$ cat config.mk
export PLATFORM = ihp-sg13g2
export DESIGN_NAME = ws2812b_frame_scheduler_flat
export DESIGN_NICKNAME = d
export VERILOG_FILES = /design/src/rtl/ws2812b_frame_scheduler_pkg.sv /design/src/rtl/ws2812b_frame_scheduler_if.sv /design/src/rtl/ws2812b_frame_scheduler_led_fetch.sv /design/src/rtl/ws2812b_frame_scheduler.sv /design/src/flat_wrapper.sv
export SDC_FILE = /design/constraint.sdc
export NUM_CORES = 1
export LEC_CHECK = 0
export BUFFER_PORTS_ARGS = -buffer_cell sg13g2_buf_4
export CELL_PAD_IN_SITES_DETAIL_PLACEMENT = 0
export CELL_PAD_IN_SITES_GLOBAL_PLACEMENT = 1
export CORE_AREA = 17 17 177 140
export CTS_BUF_LIST = sg13g2_buf_8
export CTS_CLUSTER_DIAMETER = 100
export DETAILED_ROUTE_END_ITERATION = 10
export DIE_AREA = 0 0 194 157
export GPL_ROUTABILITY_DRIVEN = 0
export PLACE_DENSITY_LB_ADDON = 0.3
export SLEW_MARGIN = 20
export SYNTH_ARGS = -nofsm -noshare
export SYNTH_HDL_FRONTEND = slang
export SYNTH_SLANG_ARGS = --single-unit
export TNS_END_PERCENT = 20
$ cat constraint.sdc
create_clock -name clk -period 2.7 [get_ports clk]
set_clock_uncertainty 0.15 [all_clocks]
set_input_delay 0.54 -clock clk [delete_from_list [all_inputs] [get_ports clk]]
set_output_delay 0.54 -clock clk [all_outputs]
set_load 0.01 [all_outputs]
$ cat src/rtl/ws2812b_frame_scheduler_pkg.sv
// rtl/ws2812b_frame_scheduler_pkg.sv - shared constants, state encoding and sizing helper
// Purpose: definitions shared by the frame scheduler, its LED fetch unit and the bus interface.
// Ports: none (package).
package ws2812b_pkg;

  localparam int BYTES_PER_LED = 3;

  // Colour byte order inside one stripe's 3-byte group in BRAM.
  localparam int COL_G = 0;
  localparam int COL_R = 1;
  localparam int COL_B = 2;

  typedef enum logic [1:0] {
    ST_IDLE    = 2'd0,
    ST_FETCH   = 2'd1,
    ST_PRESENT = 2'd2
  } sched_state_t;

  // Bytes occupied by one full frame (one bank) in BRAM.
  function automatic int frame_bytes(input int led_count, input int stripe_count);
    return led_count * BYTES_PER_LED * stripe_count;
  endfunction

endpackage

$ cat src/rtl/ws2812b_frame_scheduler_if.sv
// rtl/ws2812b_frame_scheduler_if.sv - BRAM read bus plus bitstream handshake
// Purpose: bundles the BRAM read port and the bitstream available/read handshake.
// Ports (signals):
//   mem_addr            scheduler -> BRAM      read address
//   mem_data            BRAM -> scheduler      read data, one cycle after mem_addr
//   bitstream           scheduler -> consumer  packed GRB word, all stripes
//   bitstream_available scheduler -> consumer  word valid and waiting
//   bitstream_read      consumer -> scheduler  single-cycle accept pulse
// Modports: master = scheduler side, slave = BRAM/consumer side.
interface ws2812b_frame_scheduler_if #(
  parameter int STRIPE_COUNT = 2,
  parameter int ADDR_WIDTH   = 14
);

  logic [ADDR_WIDTH-1:0]     mem_addr;
  logic [7:0]                mem_data;
  logic [24*STRIPE_COUNT-1:0] bitstream;
  logic                      bitstream_available;
  logic                      bitstream_read;

  modport master (
    output mem_addr,
    output bitstream,
    output bitstream_available,
    input  mem_data,
    input  bitstream_read
  );

  modport slave (
    input  mem_addr,
    input  bitstream,
    input  bitstream_available,
    output mem_data,
    output bitstream_read
  );

endinterface

$ cat src/rtl/ws2812b_frame_scheduler_led_fetch.sv
// rtl/ws2812b_frame_scheduler_led_fetch.sv - fetches and packs all colour bytes of one LED position
// Purpose: on start, issues N = 3*STRIPE_COUNT consecutive BRAM addresses from base_addr,
//          captures each returned byte one cycle later into its packed GRB slot and
//          raises done in the cycle the last byte is being captured.
// Ports:
//   clk, resetn   clock, synchronous active-low reset
//   start         single-cycle request; base_addr is sampled with it
//   base_addr     address of byte 0 (stripe 0, G) of the LED position
//   mem_addr      BRAM read address; holds its last value when idle
//   mem_data      BRAM read data
//   bitstream     packed word; stripe s at [24s+23:24s], G/R/B high to low
//   done          last byte is on mem_data and is written this cycle
module ws2812b_led_fetch
  import ws2812b_pkg::*;
#(
  parameter int STRIPE_COUNT = 2,
  parameter int ADDR_WIDTH   = 14
) (
  input  logic                       clk,
  input  logic                       resetn,
  input  logic                       start,
  input  logic [ADDR_WIDTH-1:0]      base_addr,
  output logic [ADDR_WIDTH-1:0]      mem_addr,
  input  logic [7:0]                 mem_data,
  output logic [24*STRIPE_COUNT-1:0] bitstream,
  output logic                       done
);

  localparam int N     = BYTES_PER_LED * STRIPE_COUNT;
  localparam int IDX_W = $clog2(N);
  localparam logic [IDX_W-1:0] LAST_IDX = IDX_W'(N - 1);

  logic                       issuing_q, issuing_d;
  logic [IDX_W-1:0]           issue_idx_q, issue_idx_d;
  logic [ADDR_WIDTH-1:0]      addr_q, addr_d;
  logic                       cap_valid_q, cap_valid_d;
  logic [IDX_W-1:0]           cap_idx_q, cap_idx_d;
  logic [24*STRIPE_COUNT-1:0] bits_q, bits_d;

  always_ff @(posedge clk) begin
    if (!resetn) begin
      issuing_q   <= 1'b0;
      issue_idx_q <= '0;
      addr_q      <= '0;
      cap_valid_q <= 1'b0;
      cap_idx_q   <= '0;
      bits_q      <= '0;
    end else begin
      issuing_q   <= issuing_d;
      issue_idx_q <= issue_idx_d;
      addr_q      <= addr_d;
      cap_valid_q <= cap_valid_d;
      cap_idx_q   <= cap_idx_d;
      bits_q      <= bits_d;
    end
  end

  // Address issue: one byte per cycle, address register holds once the run ends.
  always_comb begin
    issuing_d   = issuing_q;
    issue_idx_d = issue_idx_q;
    addr_d      = addr_q;
    if (start) begin
      issuing_d   = 1'b1;
      issue_idx_d = '0;
      addr_d      = base_addr;
    end else if (issuing_q) begin
      if (issue_idx_q == LAST_IDX) begin
        issuing_d = 1'b0;
      end else begin
        issue_idx_d = issue_idx_q + 1'b1;
        addr_d      = addr_q + 1'b1;
      end
    end
  end

  // Capture pipeline trails the issue stage by the one-cycle BRAM latency.
  always_comb begin
    cap_valid_d = issuing_q;
    cap_idx_d   = issue_idx_q;
    bits_d      = bits_q;
    if (cap_valid_q) begin
      for (int n = 0; n < N; n++) begin
        // Byte n is stripe n/3, colour n%3; G lands in the top byte of the stripe group.
        if (cap_idx_q == IDX_W'(n)) begin
          bits_d[24*(n/BYTES_PER_LED) + 8*(COL_B - (n % BYTES_PER_LED)) +: 8] = mem_data;
        end
      end
    end
  end

  assign mem_addr  = addr_q;
  assign bitstream = bits_q;
  assign done      = cap_valid_q && (cap_idx_q == LAST_IDX);

endmodule

$ cat src/rtl/ws2812b_frame_scheduler.sv
// rtl/ws2812b_frame_scheduler.sv - streams one LED frame from BRAM to the WS2812B output stage
// Purpose: on frame_tick walks all LED positions of the display bank, fetching and packing each
//          position's bytes for every stripe and presenting them with an available/read
//          handshake. Owns ping-pong bank selection; banks swap only at frame start.
// Ports:
//   clk, resetn    clock, synchronous active-low reset
//   frame_tick     frame start request (single-cycle strobe)
//   wr_frame_done  writer finished the write bank (single-cycle strobe)
//   bus            master side of BRAM read port + bitstream handshake
//   busy           frame in progress
//   frame_done     single-cycle pulse after the last LED is accepted
//   disp_bank      bank being displayed; write bank is ~disp_bank
//   overrun_count  frame_tick strobes dropped while busy, saturating at 255
module ws2812b_frame_scheduler
  import ws2812b_pkg::*;
#(
  parameter int STRIPE_COUNT = 2,
  parameter int LED_COUNT    = 121,
  parameter int ADDR_WIDTH   = 14
) (
  input  logic                             clk,
  input  logic                             resetn,
  input  logic                             frame_tick,
  input  logic                             wr_frame_done,
  ws2812b_frame_scheduler_if.master        bus,
  output logic                             busy,
  output logic                             frame_done,
  output logic                             disp_bank,
  output logic [7:0]                       overrun_count
);

  localparam int N     = BYTES_PER_LED * STRIPE_COUNT;
  localparam int FB    = frame_bytes(LED_COUNT, STRIPE_COUNT);
  localparam int LED_W = (LED_COUNT > 1) ? $clog2(LED_COUNT) : 1;
  localparam logic [LED_W-1:0]      LAST_LED  = LED_W'(LED_COUNT - 1);
  localparam logic [ADDR_WIDTH-1:0] BANK1_BASE = ADDR_WIDTH'(FB);
  localparam logic [ADDR_WIDTH-1:0] LED_STEP   = ADDR_WIDTH'(N);

  sched_state_t          state_q, state_d;
  logic [LED_W-1:0]      led_idx_q, led_idx_d;
  logic [ADDR_WIDTH-1:0] led_base_q, led_base_d;
  logic                  disp_bank_q, disp_bank_d;
  logic                  swap_pending_q, swap_pending_d;
  logic                  frame_done_q, frame_done_d;
  logic [7:0]            overrun_q, overrun_d;

  logic                  fetch_start;
  logic                  fetch_done;
  logic [ADDR_WIDTH-1:0] fetch_addr;
  logic [24*STRIPE_COUNT-1:0] fetch_bits;

  wire last_led = (led_idx_q == LAST_LED);
  wire accepted = (state_q == ST_PRESENT) && bus.bitstream_read;

  // State register and datapath flops.
  always_ff @(posedge clk) begin
    if (!resetn) begin
      state_q        <= ST_IDLE;
      led_idx_q      <= '0;
      led_base_q     <= '0;
      disp_bank_q    <= 1'b0;
      swap_pending_q <= 1'b0;
      frame_done_q   <= 1'b0;
      overrun_q      <= '0;
    end else begin
      state_q        <= state_d;
      led_idx_q      <= led_idx_d;
      led_base_q     <= led_base_d;
      disp_bank_q    <= disp_bank_d;
      swap_pending_q <= swap_pending_d;
      frame_done_q   <= frame_done_d;
      overrun_q      <= overrun_d;
    end
  end

  // Next-state logic.
  always_comb begin
    state_d = state_q;
    case (state_q)
      ST_IDLE:    if (frame_tick) state_d = ST_FETCH;
      ST_FETCH:   if (fetch_done) state_d = ST_PRESENT;
      ST_PRESENT: if (bus.bitstream_read) state_d = last_led ? ST_IDLE : ST_FETCH;
      default:    state_d = ST_IDLE;
    endcase
  end

  // Output / datapath logic.
  always_comb begin
    fetch_start    = 1'b0;
    led_idx_d      = led_idx_q;
    led_base_d     = led_base_q;
    disp_bank_d    = disp_bank_q;
    frame_done_d   = 1'b0;
    overrun_d      = overrun_q;
    // Strobes coalesce; the pending swap is consumed only when a frame starts.
    swap_pending_d = swap_pending_q | wr_frame_done;

    if (state_q == ST_IDLE && frame_tick) begin
      disp_bank_d    = disp_bank_q ^ (swap_pending_q | wr_frame_done);
      swap_pending_d = 1'b0;
      led_idx_d      = '0;
      led_base_d     = disp_bank_d ? BANK1_BASE : '0;
      fetch_start    = 1'b1;
    end

    if (state_q != ST_IDLE && frame_tick && overrun_q != 8'hFF) begin
      overrun_d = overrun_q + 8'd1;
    end

    if (accepted) begin
      if (last_led) begin
        frame_done_d = 1'b1;
      end else begin
        led_idx_d   = led_idx_q + 1'b1;
        led_base_d  = led_base_q + LED_STEP;
        fetch_start = 1'b1;
      end
    end
  end

  ws2812b_led_fetch #(
    .STRIPE_COUNT (STRIPE_COUNT),
    .ADDR_WIDTH   (ADDR_WIDTH)
  ) u_led_fetch (
    .clk       (clk),
    .resetn    (resetn),
    .start     (fetch_start),
    .base_addr (led_base_d),
    .mem_addr  (fetch_addr),
    .mem_data  (bus.mem_data),
    .bitstream (fetch_bits),
    .done      (fetch_done)
  );

  assign bus.mem_addr            = fetch_addr;
  assign bus.bitstream           = fetch_bits;
  assign bus.bitstream_available = (state_q == ST_PRESENT);
  assign busy                    = (state_q != ST_IDLE);
  assign frame_done              = frame_done_q;
  assign disp_bank               = disp_bank_q;
  assign overrun_count           = overrun_q;

endmodule

$ cat src/flat_wrapper.sv
// flat-port wrapper written by rule: the top's interface ports become plain ports
module ws2812b_frame_scheduler_flat import ws2812b_pkg::*;
#(
  parameter int STRIPE_COUNT = 2,
  parameter int LED_COUNT    = 121,
  parameter int ADDR_WIDTH   = 14
)
  (clk, resetn, frame_tick, wr_frame_done, busy, frame_done, disp_bank, overrun_count, bus_mem_addr, bus_bitstream, bus_bitstream_available, bus_mem_data, bus_bitstream_read);
  ws2812b_frame_scheduler_if #(.STRIPE_COUNT(STRIPE_COUNT), .ADDR_WIDTH(ADDR_WIDTH)) bus_i ();
  input  logic clk;
  input  logic resetn;
  input  logic frame_tick;
  input  logic wr_frame_done;
  output logic busy;
  output logic frame_done;
  output logic disp_bank;
  output logic [7:0] overrun_count;
  output wire logic [$bits(bus_i.mem_addr)-1:0] bus_mem_addr;
  output wire logic [$bits(bus_i.bitstream)-1:0] bus_bitstream;
  output wire logic [$bits(bus_i.bitstream_available)-1:0] bus_bitstream_available;
  input wire logic [$bits(bus_i.mem_data)-1:0] bus_mem_data;
  input wire logic [$bits(bus_i.bitstream_read)-1:0] bus_bitstream_read;
  assign bus_mem_addr = bus_i.mem_addr;
  assign bus_bitstream = bus_i.bitstream;
  assign bus_bitstream_available = bus_i.bitstream_available;
  assign bus_i.mem_data = bus_mem_data;
  assign bus_i.bitstream_read = bus_bitstream_read;
  ws2812b_frame_scheduler #(.STRIPE_COUNT(STRIPE_COUNT), .LED_COUNT(LED_COUNT), .ADDR_WIDTH(ADDR_WIDTH)) u_core (.clk(clk), .resetn(resetn), .frame_tick(frame_tick), .wr_frame_done(wr_frame_done), .bus(bus_i), .busy(busy), .frame_done(frame_done), .disp_bank(disp_bank), .overrun_count(overrun_count));
endmodule
== Word-level counts from Yosys, hierarchy flattened ==
Index checks and enable logic that the tools add are counted.
Storage, ports and cells
  bits in registers: 104
  bits in latches: 0
  RAM bits: 0
  memory bits (read-only): 0
  bits of input ports: 13
  output and inout port bits: 74
  logic and storage cells: 84
  memories: 0
Operators by class
  add/subtract/negate cells: 5
  multiply operators: 0
  divide/modulo/power cells: 0
  order comparisons: 0
  equality and inequality tests: 14
  shifts and indexed selects: 0
  muxes and demuxes: 22
  bitwise operators: 4
  reductions and logical operators: 21
Operators with widths (number)
  $mux W14: 6
  $mux W7: 3
  $reduce_and A2 Y1: 9
  $add A14 B1 Y14 const B: 1
  $add A14 B3 Y14 const B: 1
  $mux W10: 1
  $eq A3 B3 Y1 const B: 3
  $add A8 B1 Y8 const B: 1
  $mux W1: 8
  $ne A8 B8 Y1 const B: 1
  $add A7 B1 Y7 const B: 1
  $eq A7 B7 Y1 const B: 1
  $eq A3 B2 Y1 const B: 2
  $mux W2: 3
  $ne A2 B1 Y1 const B: 3
  $pmux W2 S3: 1
  $logic_and A1 B1 Y1: 5
  $reduce_bool A2 Y1: 2
  $reduce_or A2 Y1: 2
  $add A3 B1 Y3 const B: 1
  $eq A3 B1 Y1 const B: 1
  $logic_not A3 Y1: 1
  $reduce_and A3 Y1: 1
  $eq A2 B1 Y1 const B: 1
  other kinds (6): 7

== Depth between registers and ports, before layout ==
Gate-level depths: netlist (run 1).
  word-level depth: 7
  gate-level depth with buffers: 9
  mapped depth without buffers: 6

== Hierarchy ==
Synthesis (run 1) repeated with hierarchy kept, for this count alone.
Second synthesis, totals
  cells, all modules: 536
  area total of the unflattened synthesis: 9238.8 um^2
By module, submodules not included
  ws2812b_led_fetch: times used 1, cells an instance 325, area an instance 5900.4 um^2, sequential area each 3429.2 um^2
  ws2812b_frame_scheduler: times used 1, cells an instance 211, area an instance 3338.4 um^2, sequential area each 1665.6 um^2

== Worst setup path before layout (run 1) ==
Ideal clock, no wire load.
  path type: input -> register
  start point: in bus_bitstream_read
  end point: reg u_core.u_led_fetch.addr_q[4] (netlist: u_core.u_led_fetch.mem_addr[4])
  setup time: 0.117 ns
  arrival: 1.227 ns
  data required time: 2.433 ns
  setup slack: 1.206 ns
  stages: 7
  path buffers: 2
  path through: and2_2 > buf_8 > and2_2 > buf_8 > nand3b_1 > a221oi_1 > a21o_1
Between the ends
  cells in the longest elaborated chain, start to end: 4
  elaborated cells on any way between the ends: 7
  classes of those cells: eq/ne: 1; mux: 3; reduce/logical: 3
RTL lines
  start: declaration: line flat_wrapper.sv:22  | input wire logic [$bits(bus_i.bitstream_read)-1:0] bus_bitstream_read;
  $logic_and A1 B1 Y1 *: line ws2812b_frame_scheduler.sv:53  | wire accepted = (state_q == ST_PRESENT) && bus.bitstream_read;
  $mux W1: line ws2812b_frame_scheduler.sv:110  | if (accepted) begin
  $ne A2 B1 Y1 (no source line) / $reduce_bool A2 Y1 (equally long branches)
  $reduce_and A2 Y1 (no source line)
  end signal: assignment: line ws2812b_frame_scheduler_led_fetch.sv:51  | addr_q <= addr_d;
  end: declaration: line ws2812b_frame_scheduler_led_fetch.sv:35  | logic [ADDR_WIDTH-1:0] addr_q, addr_d;
Mark *: on every way between the ends. The rest lies on a longest branch, timed or not.
A chain may end at the register's enable or synchronous reset.

== Worst setup path after layout (run 1) ==
  start point: reg u_core.led_idx_q[4]
  end point: reg u_core.u_led_fetch.addr_q[4] (netlist: u_core.u_led_fetch.mem_addr[4])
Between the ends
  cells in the longest elaborated chain, start to end: 5
  elaborated cells on any way between the ends: 9
  classes of those cells: eq/ne: 2; mux: 5; reduce/logical: 2
RTL lines
  start: declaration: line ws2812b_frame_scheduler.sv:40  | logic [LED_W-1:0] led_idx_q, led_idx_d;
  start signal: assignment: line ws2812b_frame_scheduler.sv:67  | led_idx_q <= led_idx_d;
  $eq A7 B7 Y1 *: line ws2812b_frame_scheduler.sv:52  | wire last_led = (led_idx_q == LAST_LED);
  $mux W1: line ws2812b_frame_scheduler.sv:111  | if (last_led) begin
  $mux W1: line ws2812b_frame_scheduler.sv:110
  $ne A2 B1 Y1 (no source line) / $reduce_bool A2 Y1 (equally long branches)
  $reduce_and A2 Y1 (no source line)
Marked as above.

==> reports/qor.yml, run 1 <==
drv_fanout: 1
grt_max_degree: 17
start_kind: "register"
clkSlewWorstSetupHoldPaths_ps: 30
first_pass_iters: 4
cp.required_ps: 2660
ctsHoldBuffers: 0
drv_cap: 0
place_area_sq_um: 11300
synth.avg_cell_area_sq_um: 17.5
vias: 4096
taps: 0
rsz0062_at_grt: "no"
wl_per_cell_um: 24.2
die_x_um: 194
cts_resized: 0
slew_violations: 0
cts_sinks: 104
synth_area_leaders: "dfrbpq_1 (54%), mux2_1 (5.2%), nand2_1 (4.7%), a21oi_1 (4.4%), and2_1 (4.1%)"
grt_pass1_wl_um: 29400
rows: 32
detail-route-antenna-nets: 0
yosysSeqAreaShare: 0.542
cts_buffer_depth: 2
hold_path.class: "register to register"
power_density_nw_per_um2: 271
placedCellCount: 718
fin_ws_ps: 836
die_h_um: 157
finalCriticalPeriod_ps: 1860
place_hpwl_um: 14000
violations: "max-fanout violations"
drt_iter0_drc: 236
postCtsSetupBuffers: 0
pin_count: 87
cts_buffers: 17
area_growth_syn_to_layout_pct: 24.4
status: "complete, but fails checks"
drc: 0
crit_arrival_ps: 1830
stdcell_area_sq_um: 11700
num_antenna_cells: 0
clk_latency_ps: 230
nFillCells: 1032
grt_antenna_before_repair: 0
cts_tree: "built"
io_buffer_count: 86
wl_um: 18000
synth_top_area_cell: "dfrbpq_1"
ys_types: 36
cts_root_buf: "buf_8"
yosysTopAreaCellShare: 0.542
grt_overflow: 0
slew_headroom: 0.792
initial_core_util: 0.488
timing.fmax_mhz: 536
power_leakage_nw: 533
syn_area_sq_um: 9400
synth_flop_cell: "dfrbpq_1"
synthCells: 536
ir_drop_v: 0.00799
finalSetupViolations: 0
viasPerCell: 5.51
grt_use_total: 0.0835
grt_pass1_vias: 4436
h-tree-depth: 4
pre_cts_slack_ps: 813
layout.cells.non_filler: 743
endpoint_kind: "register"
drive_gt1_frac: 0.151
worstMarginPinSlew_ps: 522
timing.setup.tns_ps: 0
criticalPathCategory: "register to register"
ys_seq_elements: 104
final_core_utilization: 0.607
coreArea_sq_um: 19300
crit_fanout: 8
yosysWarnings: 1
fin_nets: 750
die-area_sq_um: 30500
finalCritPeriodShare: 0.690
hold_violations: 0
==> synthesized netlist by cell type (10+ instances only) <==
cell type    n
a221oi_1    10
xnor2_1     14
nand3_1     17
dfrbpq_1   104
o21ai_1     26
buf_1       23
xor2_1      14
and2_1      42
a21oi_1     46
mux2_1      27
nor2_1      47
nand2_1     61
nand2b_1    24
==> metrics by stage <==
stage	power (mW)	hold slack [ps]
global route	3.27	151
floorplan	2.27	110
finish	3.17	133
CTS	3.19	136
detailed placement	2.34	126
global placement	2.34	125
==> power breakdown <==
part	internal (mW)	total (mW)	switching [mW]
Sequential	2.13	2.15	0.0241
Combinational	0.0697	0.172	0.103
Clock	0.468	0.844	0.375
Total	2.66	3.17	0.502
==> critical path, stage by stage, from the launching register on <==
cell and delay, ps:
dfrbpq_1 210, nand3_1 140, or4_1 260, buf_1 160, and2_2 160, buf_1 130, buf_1 160, a221oi_1 230
a21o_1 150
==> registers in the layout, summed over array words and instances (netlist names), 2 cells and up <==
name / flops
u_core.u_led_fetch.mem_addr: 14
u_core.u_led_fetch.cap_idx_q: 3
u_core.led_base_q: 14
u_core.overrun_count: 8
u_core.state_q: 2
u_core.led_idx_q: 7
u_core.u_led_fetch.cap_idx_d: 3
u_core.u_led_fetch.bitstream: 48
==> kinds of logic (layout without fill, tap and decap cells) <==
logic type	Yosys count	after routing	synth area share
simple gates	244	244	0.226
flops	104	104	0.542
compound gates	89	89	0.0938
buf+inv	43	147	0.0423
xor+xnor	28	28	0.0432
mux	27	27	0.0521
other cells	1	104	0.000772
==> worst paths after layout <==
check / start / endpoint / slack, ps / depth (start not counted)
hold / removal: u_core.led_base_q[0] / u_core.led_base_q[0] / 130 / 1
setup / recovery: u_core.led_idx_q[4] / u_core.u_led_fetch.mem_addr[4] / 840 / 8
setup reg to reg: u_core.led_idx_q[4] / u_core.u_led_fetch.mem_addr[4] / 840 / 8
hold reg to reg: u_core.led_base_q[0] / u_core.led_base_q[0] / 130 / 1
==> per-layer routing <==
metal / wire length (um) / track usage / up-vias
Metal3: 8480 / 0.142 / 36
Metal1: - / - / 2198
Metal5: 0 / 0 / -
Metal2: 9320 / 0.197 / 1862
Metal4: 214 / 0.000444 / 0
==> cells in the final DEF, fill, tap and decap left out, types with 2 or more instances in the layout <==
master	count
a21o_1	2
a21oi_1	46
a221oi_1	10
a22oi_1	4
and2_1	42
and2_2	2
and3_1	5
and4_1	2
buf_1	29
buf_4	86
buf_8	17
dfrbpq_1	104
inv_1	15
mux2_1	27
nand2_1	61
nand2b_1	24
nand3_1	17
nand3b_1	5
nand4_1	8
nor2_1	47
nor2_2	2
nor2b_1	6
nor3_1	7
nor3_2	2
nor4_1	4
o21ai_1	26
or2_1	5
or3_1	2
tiehi	104
xnor2_1	14
xor2_1	14
==> cell type report <==
type | count | area [sq um] | share of cell area
flip-flops and latches | 104 | 5090 | 0.436
multi-input cells | 388 | 3900 | 0.334
clock inverters | 8 | 43.5 | 0.00372
clock buffers | 17 | 401 | 0.0343
repair buffers | 115 | 1460 | 0.125
tie cells | 104 | 755 | 0.0645
inverters | 7 | 38.1 | 0.00326
No activity file was read; power rests on OpenSTA's default activity.
==> run 2: changes to the inputs <==
- CORE_AREA: 17 17 177 140 -> 17 17 191 151
- DIE_AREA: 0 0 194 157 -> 0 0 208 168
- clock period: 2.7 -> 1.6 ns (I/O delays scaled with it)
==> run 2 against run 1 <==
  * Via count grew 0.49%
  * Highest routed layer is now Metal5
  * Total power grew 69%
  * Critical endpoint is now u_core.u_led_fetch.mem_addr[10]
  * Sequential share of layout area shrank 0.45 points
  * The flow still finishes with violations (max-fanout violations)
  * Largest power group unchanged
==> reports/qor.yml, run 2 (same netlist as run 1, synthesis figures left out) <==
grt_overflow: 0  # unchanged
place_hpwl_um: 14800  # +5.6%
pre_cts_slack_ps: 78.4  # -735 ps
grt_pass1_vias: 4284  # -3.4%
grt_use_total: 0.0744  # -0.00909
detail-route-antenna-nets: 0  # unchanged
cts_tree: "built"
path_cells: "nand3_1, or4_1, nand2_2, buf_1, a21oi_1, or2_1, a221oi_1"
largest_register_ffs: 48  # unchanged
cp.required_ps: 1540  # -1120 ps
wl_metal3_um: 8830  # +4.1%
slew_violations: 0  # unchanged
rsz0062_at_grt: "yes"
max_stage_delay_ps: 260  # about the same
coreArea_sq_um: 22300  # +16%
violations: "max-fanout violations"
drc: 0  # unchanged
viasPerCell: 5.44  # -1.2%
clkSlewWorstSetupHoldPaths_ps: 30  # about the same
power_leakage_nw: 710  # +33%
drive_gt1_frac: 0.159  # +0.00799
grt_max_degree: 17  # unchanged
endpoint_kind: "register"
die_h_um: 168  # +7.0%
status: "complete, but fails checks"
fin_ws_ps: 104  # -732 ps
cpMaxStageDelayCell: "or4_1"
seq_area_sq_um: 5090  # unchanged
rows: 34  # +6.3%
final_core_utilization: 0.531  # -0.0760
crit_arrival_ps: 1440  # -390 ps
io_buffer_count: 86  # unchanged
h-tree-depth: 4  # unchanged
wl_per_cell_um: 24.9  # +2.5%
slew_headroom: 0.861  # +0.0695
finalSetupViolations: 0  # unchanged
pin_count: 87  # unchanged
wl_um: 18800  # +4.3%
placedCellCount: 730  # +1.7%
first_pass_iters: 4  # unchanged
cp_num_buf_inv: 1  # -2
drv_fanout: 1  # unchanged
die-area_sq_um: 34900  # +15%
cts_root_buf: "buf_8"
finalCritPeriodShare: 0.935  # +0.245
finalCriticalPeriod_ps: 1500  # -368 ps
ctsHoldBuffers: 0  # unchanged
crit_fanout: 7  # -1
die_x_um: 208  # +7.2%
multi_input_area_sq_um: 3920  # +0.28%
grt_pass1_wl_um: 29800  # +1.0%
worstMarginPinSlew_ps: 348  # -174 ps
timing.fmax_mhz: 668  # +25%
clk_latency_ps: 230  # about the same
hold_path.class: "register to register"
num_antenna_cells: 0  # unchanged
drt_iter0_drc: 216  # -8.5%
cts_sinks: 104  # unchanged
start_kind: "register"
drv_cap: 0  # unchanged
initial_core_util: 0.422  # -0.0656
nFillCells: 1277  # +24%
cts_buffer_depth: 2  # unchanged
wl_metal2_um: 9710  # +4.2%
power_density_nw_per_um2: 454  # +68%
taps: 0  # unchanged
criticalPathCategory: "register to register"
cts_buffers: 17  # unchanged
final_cell_mix: "dfrbpq_1 (104), tiehi (104), buf_4 (87)"
ir_drop_v: 0.00437  # -45%
metal4WireLength_um: 238  # +11%
hold_violations: 0  # unchanged
layout.cells.non_filler: 756  # +1.7%
fin_nets: 763  # +1.7%
area_growth_syn_to_layout_pct: 25.7
grt_antenna_before_repair: 0  # unchanged
vias: 4116  # +0.49%
crit_family: "simple AND/OR/NAND/NOR gates"
[run 2: cell types whose count changed in the layout (fill, tap and decap cells not counted)]
| cell | previous run | this run |
|---|---|---|
| buf_1 | 29 | 35 |
| buf_2 | 0 | 6 |
| buf_4 | 86 | 87 |
| nor4_1 | 4 | 3 |
| nor4_2 | 0 | 1 |
[run 2: worst paths after layout]
check | start | to | slack, ps | cells past startpoint
max | u_core.led_idx_q[4] | u_core.u_led_fetch.mem_addr[10] | 100 | 7
min | u_core.led_base_q[0] | u_core.led_base_q[0] | 140 | 1
max reg2reg | u_core.led_idx_q[4] | u_core.u_led_fetch.mem_addr[10] | 100 | 7
min reg2reg | u_core.led_base_q[0] | u_core.led_base_q[0] | 140 | 1
[run 2: routing by layer]
layer,global-route usage,up-vias,part of all wire
Metal1,-,2222,-
Metal5,0,-,0.00064
Metal4,0.000250,4,0.013
Metal3,0.125,60,0.47
Metal2,0.177,1830,0.52
[run 2: power breakdown]
| part | total (mW) | switching [mW] | internal [mW] |
|---|---|---|---|
| clock network | 1.43 | 0.643 | 0.790 |
| registers | 3.63 | 0.0362 | 3.59 |
| logic | 0.305 | 0.180 | 0.125 |
| total | 5.36 | 0.859 | 4.50 |
[run 2: repair_timing]
item | 4_1_cts | 5_1_grt
resized for setup | 0 | 1
setup buffers | 0 | 1
setup endpoints to repair | 0 | 4
[run 2: stage by stage]
stage	instance area [sq um]	hold slack (ps)	power, mW	TNS (ps)
detailed placement	11400	134	3.97	0
global placement	11400	136	3.96	0
finish	11800	139	5.36	0
CTS	11800	125	5.41	0
floorplan	10200	110	3.83	0
global route	11800	119	5.55	-3.48
[run 2: area by class of cell]
class                   instances  area share
clock buffers                  17      0.0339
repair buffers                128       0.133
tie cells                     104      0.0639
multi-input cells             388       0.331
clock inverters                 8     0.00368
inverters                       7     0.00322
flip-flops and latches        104       0.431
==> run 3: changes to the inputs <==
- CELL_PAD_IN_SITES_DETAIL_PLACEMENT: 0 -> 1
==> run 3 against run 2 <==
  * The run still ends with max-fanout violations unresolved
  * Die area did not move
  * Final area barely moved
  * Core utilization barely moved
  * Sequential share of layout area barely moved
  * Clock-buffer cell count did not move
  * Flip-flop and latch count did not move
  * Non-clock buffer count did not move
  * Worst setup slack got worse by 5.1 ps
  * Total power barely moved
==> reports/qor.yml, run 3 (same netlist as run 1, synthesis figures left out) <==
r2r_setup_slack_ps: 100  # about the same
die_x_um: 208  # unchanged
num_antenna_cells: 0  # unchanged
multi_input_area_sq_um: 3920  # unchanged
final_cell_mix: "dfrbpq_1 (104), tiehi (104), buf_4 (87)"
endpoint_kind: "register"
drc: 0  # unchanged
die-area_sq_um: 34900  # unchanged
hold_violations: 0  # unchanged
first_pass_iters: 5  # +1
grt_antenna_before_repair: 0  # unchanged
fin_nets: 763  # unchanged
area_growth_syn_to_layout_pct: 25.7  # about the same
pin_count: 87  # unchanged
timing.fmax_mhz: 666  # -0.34%
finalCritPeriodShare: 0.938  # +0.00317
clk_latency_ps: 230  # about the same
violations: "max-fanout violations"
fin_ws_ps: 98.9  # -5.07 ps
initial_core_util: 0.422  # unchanged
cts_buffer_depth: 2  # unchanged
wl_per_cell_um: 27.3  # +10%
cts_tree: "built"
finalSetupViolations: 0  # unchanged
rr_startpoint: "u_core.led_idx_q[2]"
grt_overflow: 0  # unchanged
cp.required_ps: 1560  # +20 ps
startpoint: "u_core.led_idx_q[2]"
place_hpwl_um: 16500  # +11%
slew_headroom: 0.857  # -0.00448
crit_arrival_ps: 1460  # +20 ps
power_density_nw_per_um2: 454  # about the same
max_stage_delay_ps: 270  # about the same
ctsHoldBuffers: 0  # unchanged
rows: 34  # unchanged
taps: 0  # unchanged
nFillCells: 1504  # +18%
criticalPathCategory: "register to register"
seq_area_sq_um: 5090  # unchanged
ir_drop_v: 0.0108  # +150%
cpMaxStageDelayCell: "or4_1"
timing.setup.tns_ps: 0  # unchanged
io_buffer_count: 86  # unchanged
status: "complete, but fails checks"
cts_sinks: 104  # unchanged
wl_um: 20700  # +10%
die_h_um: 168  # unchanged
finalCriticalPeriod_ps: 1500  # +5.07 ps
power_leakage_nw: 642  # -9.6%
path_cells: "nand2b_1, or4_1, and2_2, buf_2, a221oi_1, a21o_1"
vias: 4181  # +1.6%
drive_gt1_frac: 0.160  # +0.00132
pre_cts_slack_ps: 61.2  # -17.2 ps
clkSlewWorstSetupHoldPaths_ps: 30  # about the same
drt_iter0_drc: 205  # -5.1%
rsz0062_at_grt: "no"
placedCellCount: 730  # unchanged
cts_root_buf: "buf_8"
slew_violations: 0  # unchanged
coreArea_sq_um: 22300  # unchanged
grt_max_degree: 17  # unchanged
layout.cells.non_filler: 756  # unchanged
drv_cap: 0  # unchanged
start_kind: "register"
grt_use_total: 0.0822  # +0.00780
largest_register_ffs: 48  # unchanged
grt_pass1_wl_um: 32900  # +11%
crit_fanout: 8  # +1
detail-route-antenna-nets: 0  # unchanged
h-tree-depth: 4  # unchanged
cts_buffers: 17  # unchanged
grt_pass1_vias: 4672  # +9.1%
worstHoldStart: "u_core.u_led_fetch.cap_idx_d[2]"
drv_fanout: 1  # unchanged
worstMarginPinSlew_ps: 359  # +11.2 ps
hold_path.class: "register to register"
viasPerCell: 5.53  # +1.6%
[run 3: cell type report]
cell class,instances,area share
Timing Repair Buffer,128,0.133
Tie cell,104,0.0639
Multi-Input combinational cell,388,0.331
Clock inverter,8,0.00368
Clock buffer,17,0.0339
Inverter,7,0.00322
Sequential cell,104,0.431
[run 3: power by group]
group / internal [mW] / switching [mW] / total [mW]
registers: 3.59 / 0.0373 / 3.63
clock network: 0.790 / 0.637 / 1.43
logic: 0.126 / 0.187 / 0.313
total: 4.51 / 0.862 / 5.37
[run 3: routing by layer]
| metal | wire length [um] | global-route usage | vias up |
|---|---|---|---|
| Metal1 | - | - | 2225 |
| Metal2 | 11100 | 0.200 | 1931 |
| Metal5 | 0 | 0 | - |
| Metal4 | 149 | 0.00125 | 0 |
| Metal3 | 9450 | 0.134 | 25 |
[run 3: timing repair]
item,4_1_cts,5_1_grt
setup endpoints to repair,0,3
setup buffers,0,1
resized for setup,0,2
[run 3: final timing paths]
path | endpoint | cells past startpoint
setup / recovery | u_core.u_led_fetch.mem_addr[4] | 6
hold reg to reg | u_core.u_led_fetch.cap_idx_q[2] | 1
hold / removal | u_core.u_led_fetch.cap_idx_q[2] | 1
setup reg to reg | u_core.u_led_fetch.mem_addr[4] | 6
[run 3: per-stage QoR]
step | power [mW] | hold WS, ps | util | area [sq um]
finish | 5.37 | 146 | 0.531 | 11800
global route | 5.55 | 132 | 0.531 | 11800
CTS | 5.41 | 131 | 0.530 | 11800
detailed placement | 3.97 | 138 | 0.510 | 11400
global placement | 3.96 | 136 | 0.510 | 11400
floorplan | 3.83 | 110 | - | 10200
[run 3: critical path: cells and delay by family (launching register included)]
kind / cells / cell delay, ps
AND/OR/NAND/NOR: 3 / 540
flip-flops: 1 / 220
buffers and inverters: 1 / 120
AO/OA/AOI/OAI: 2 / 340
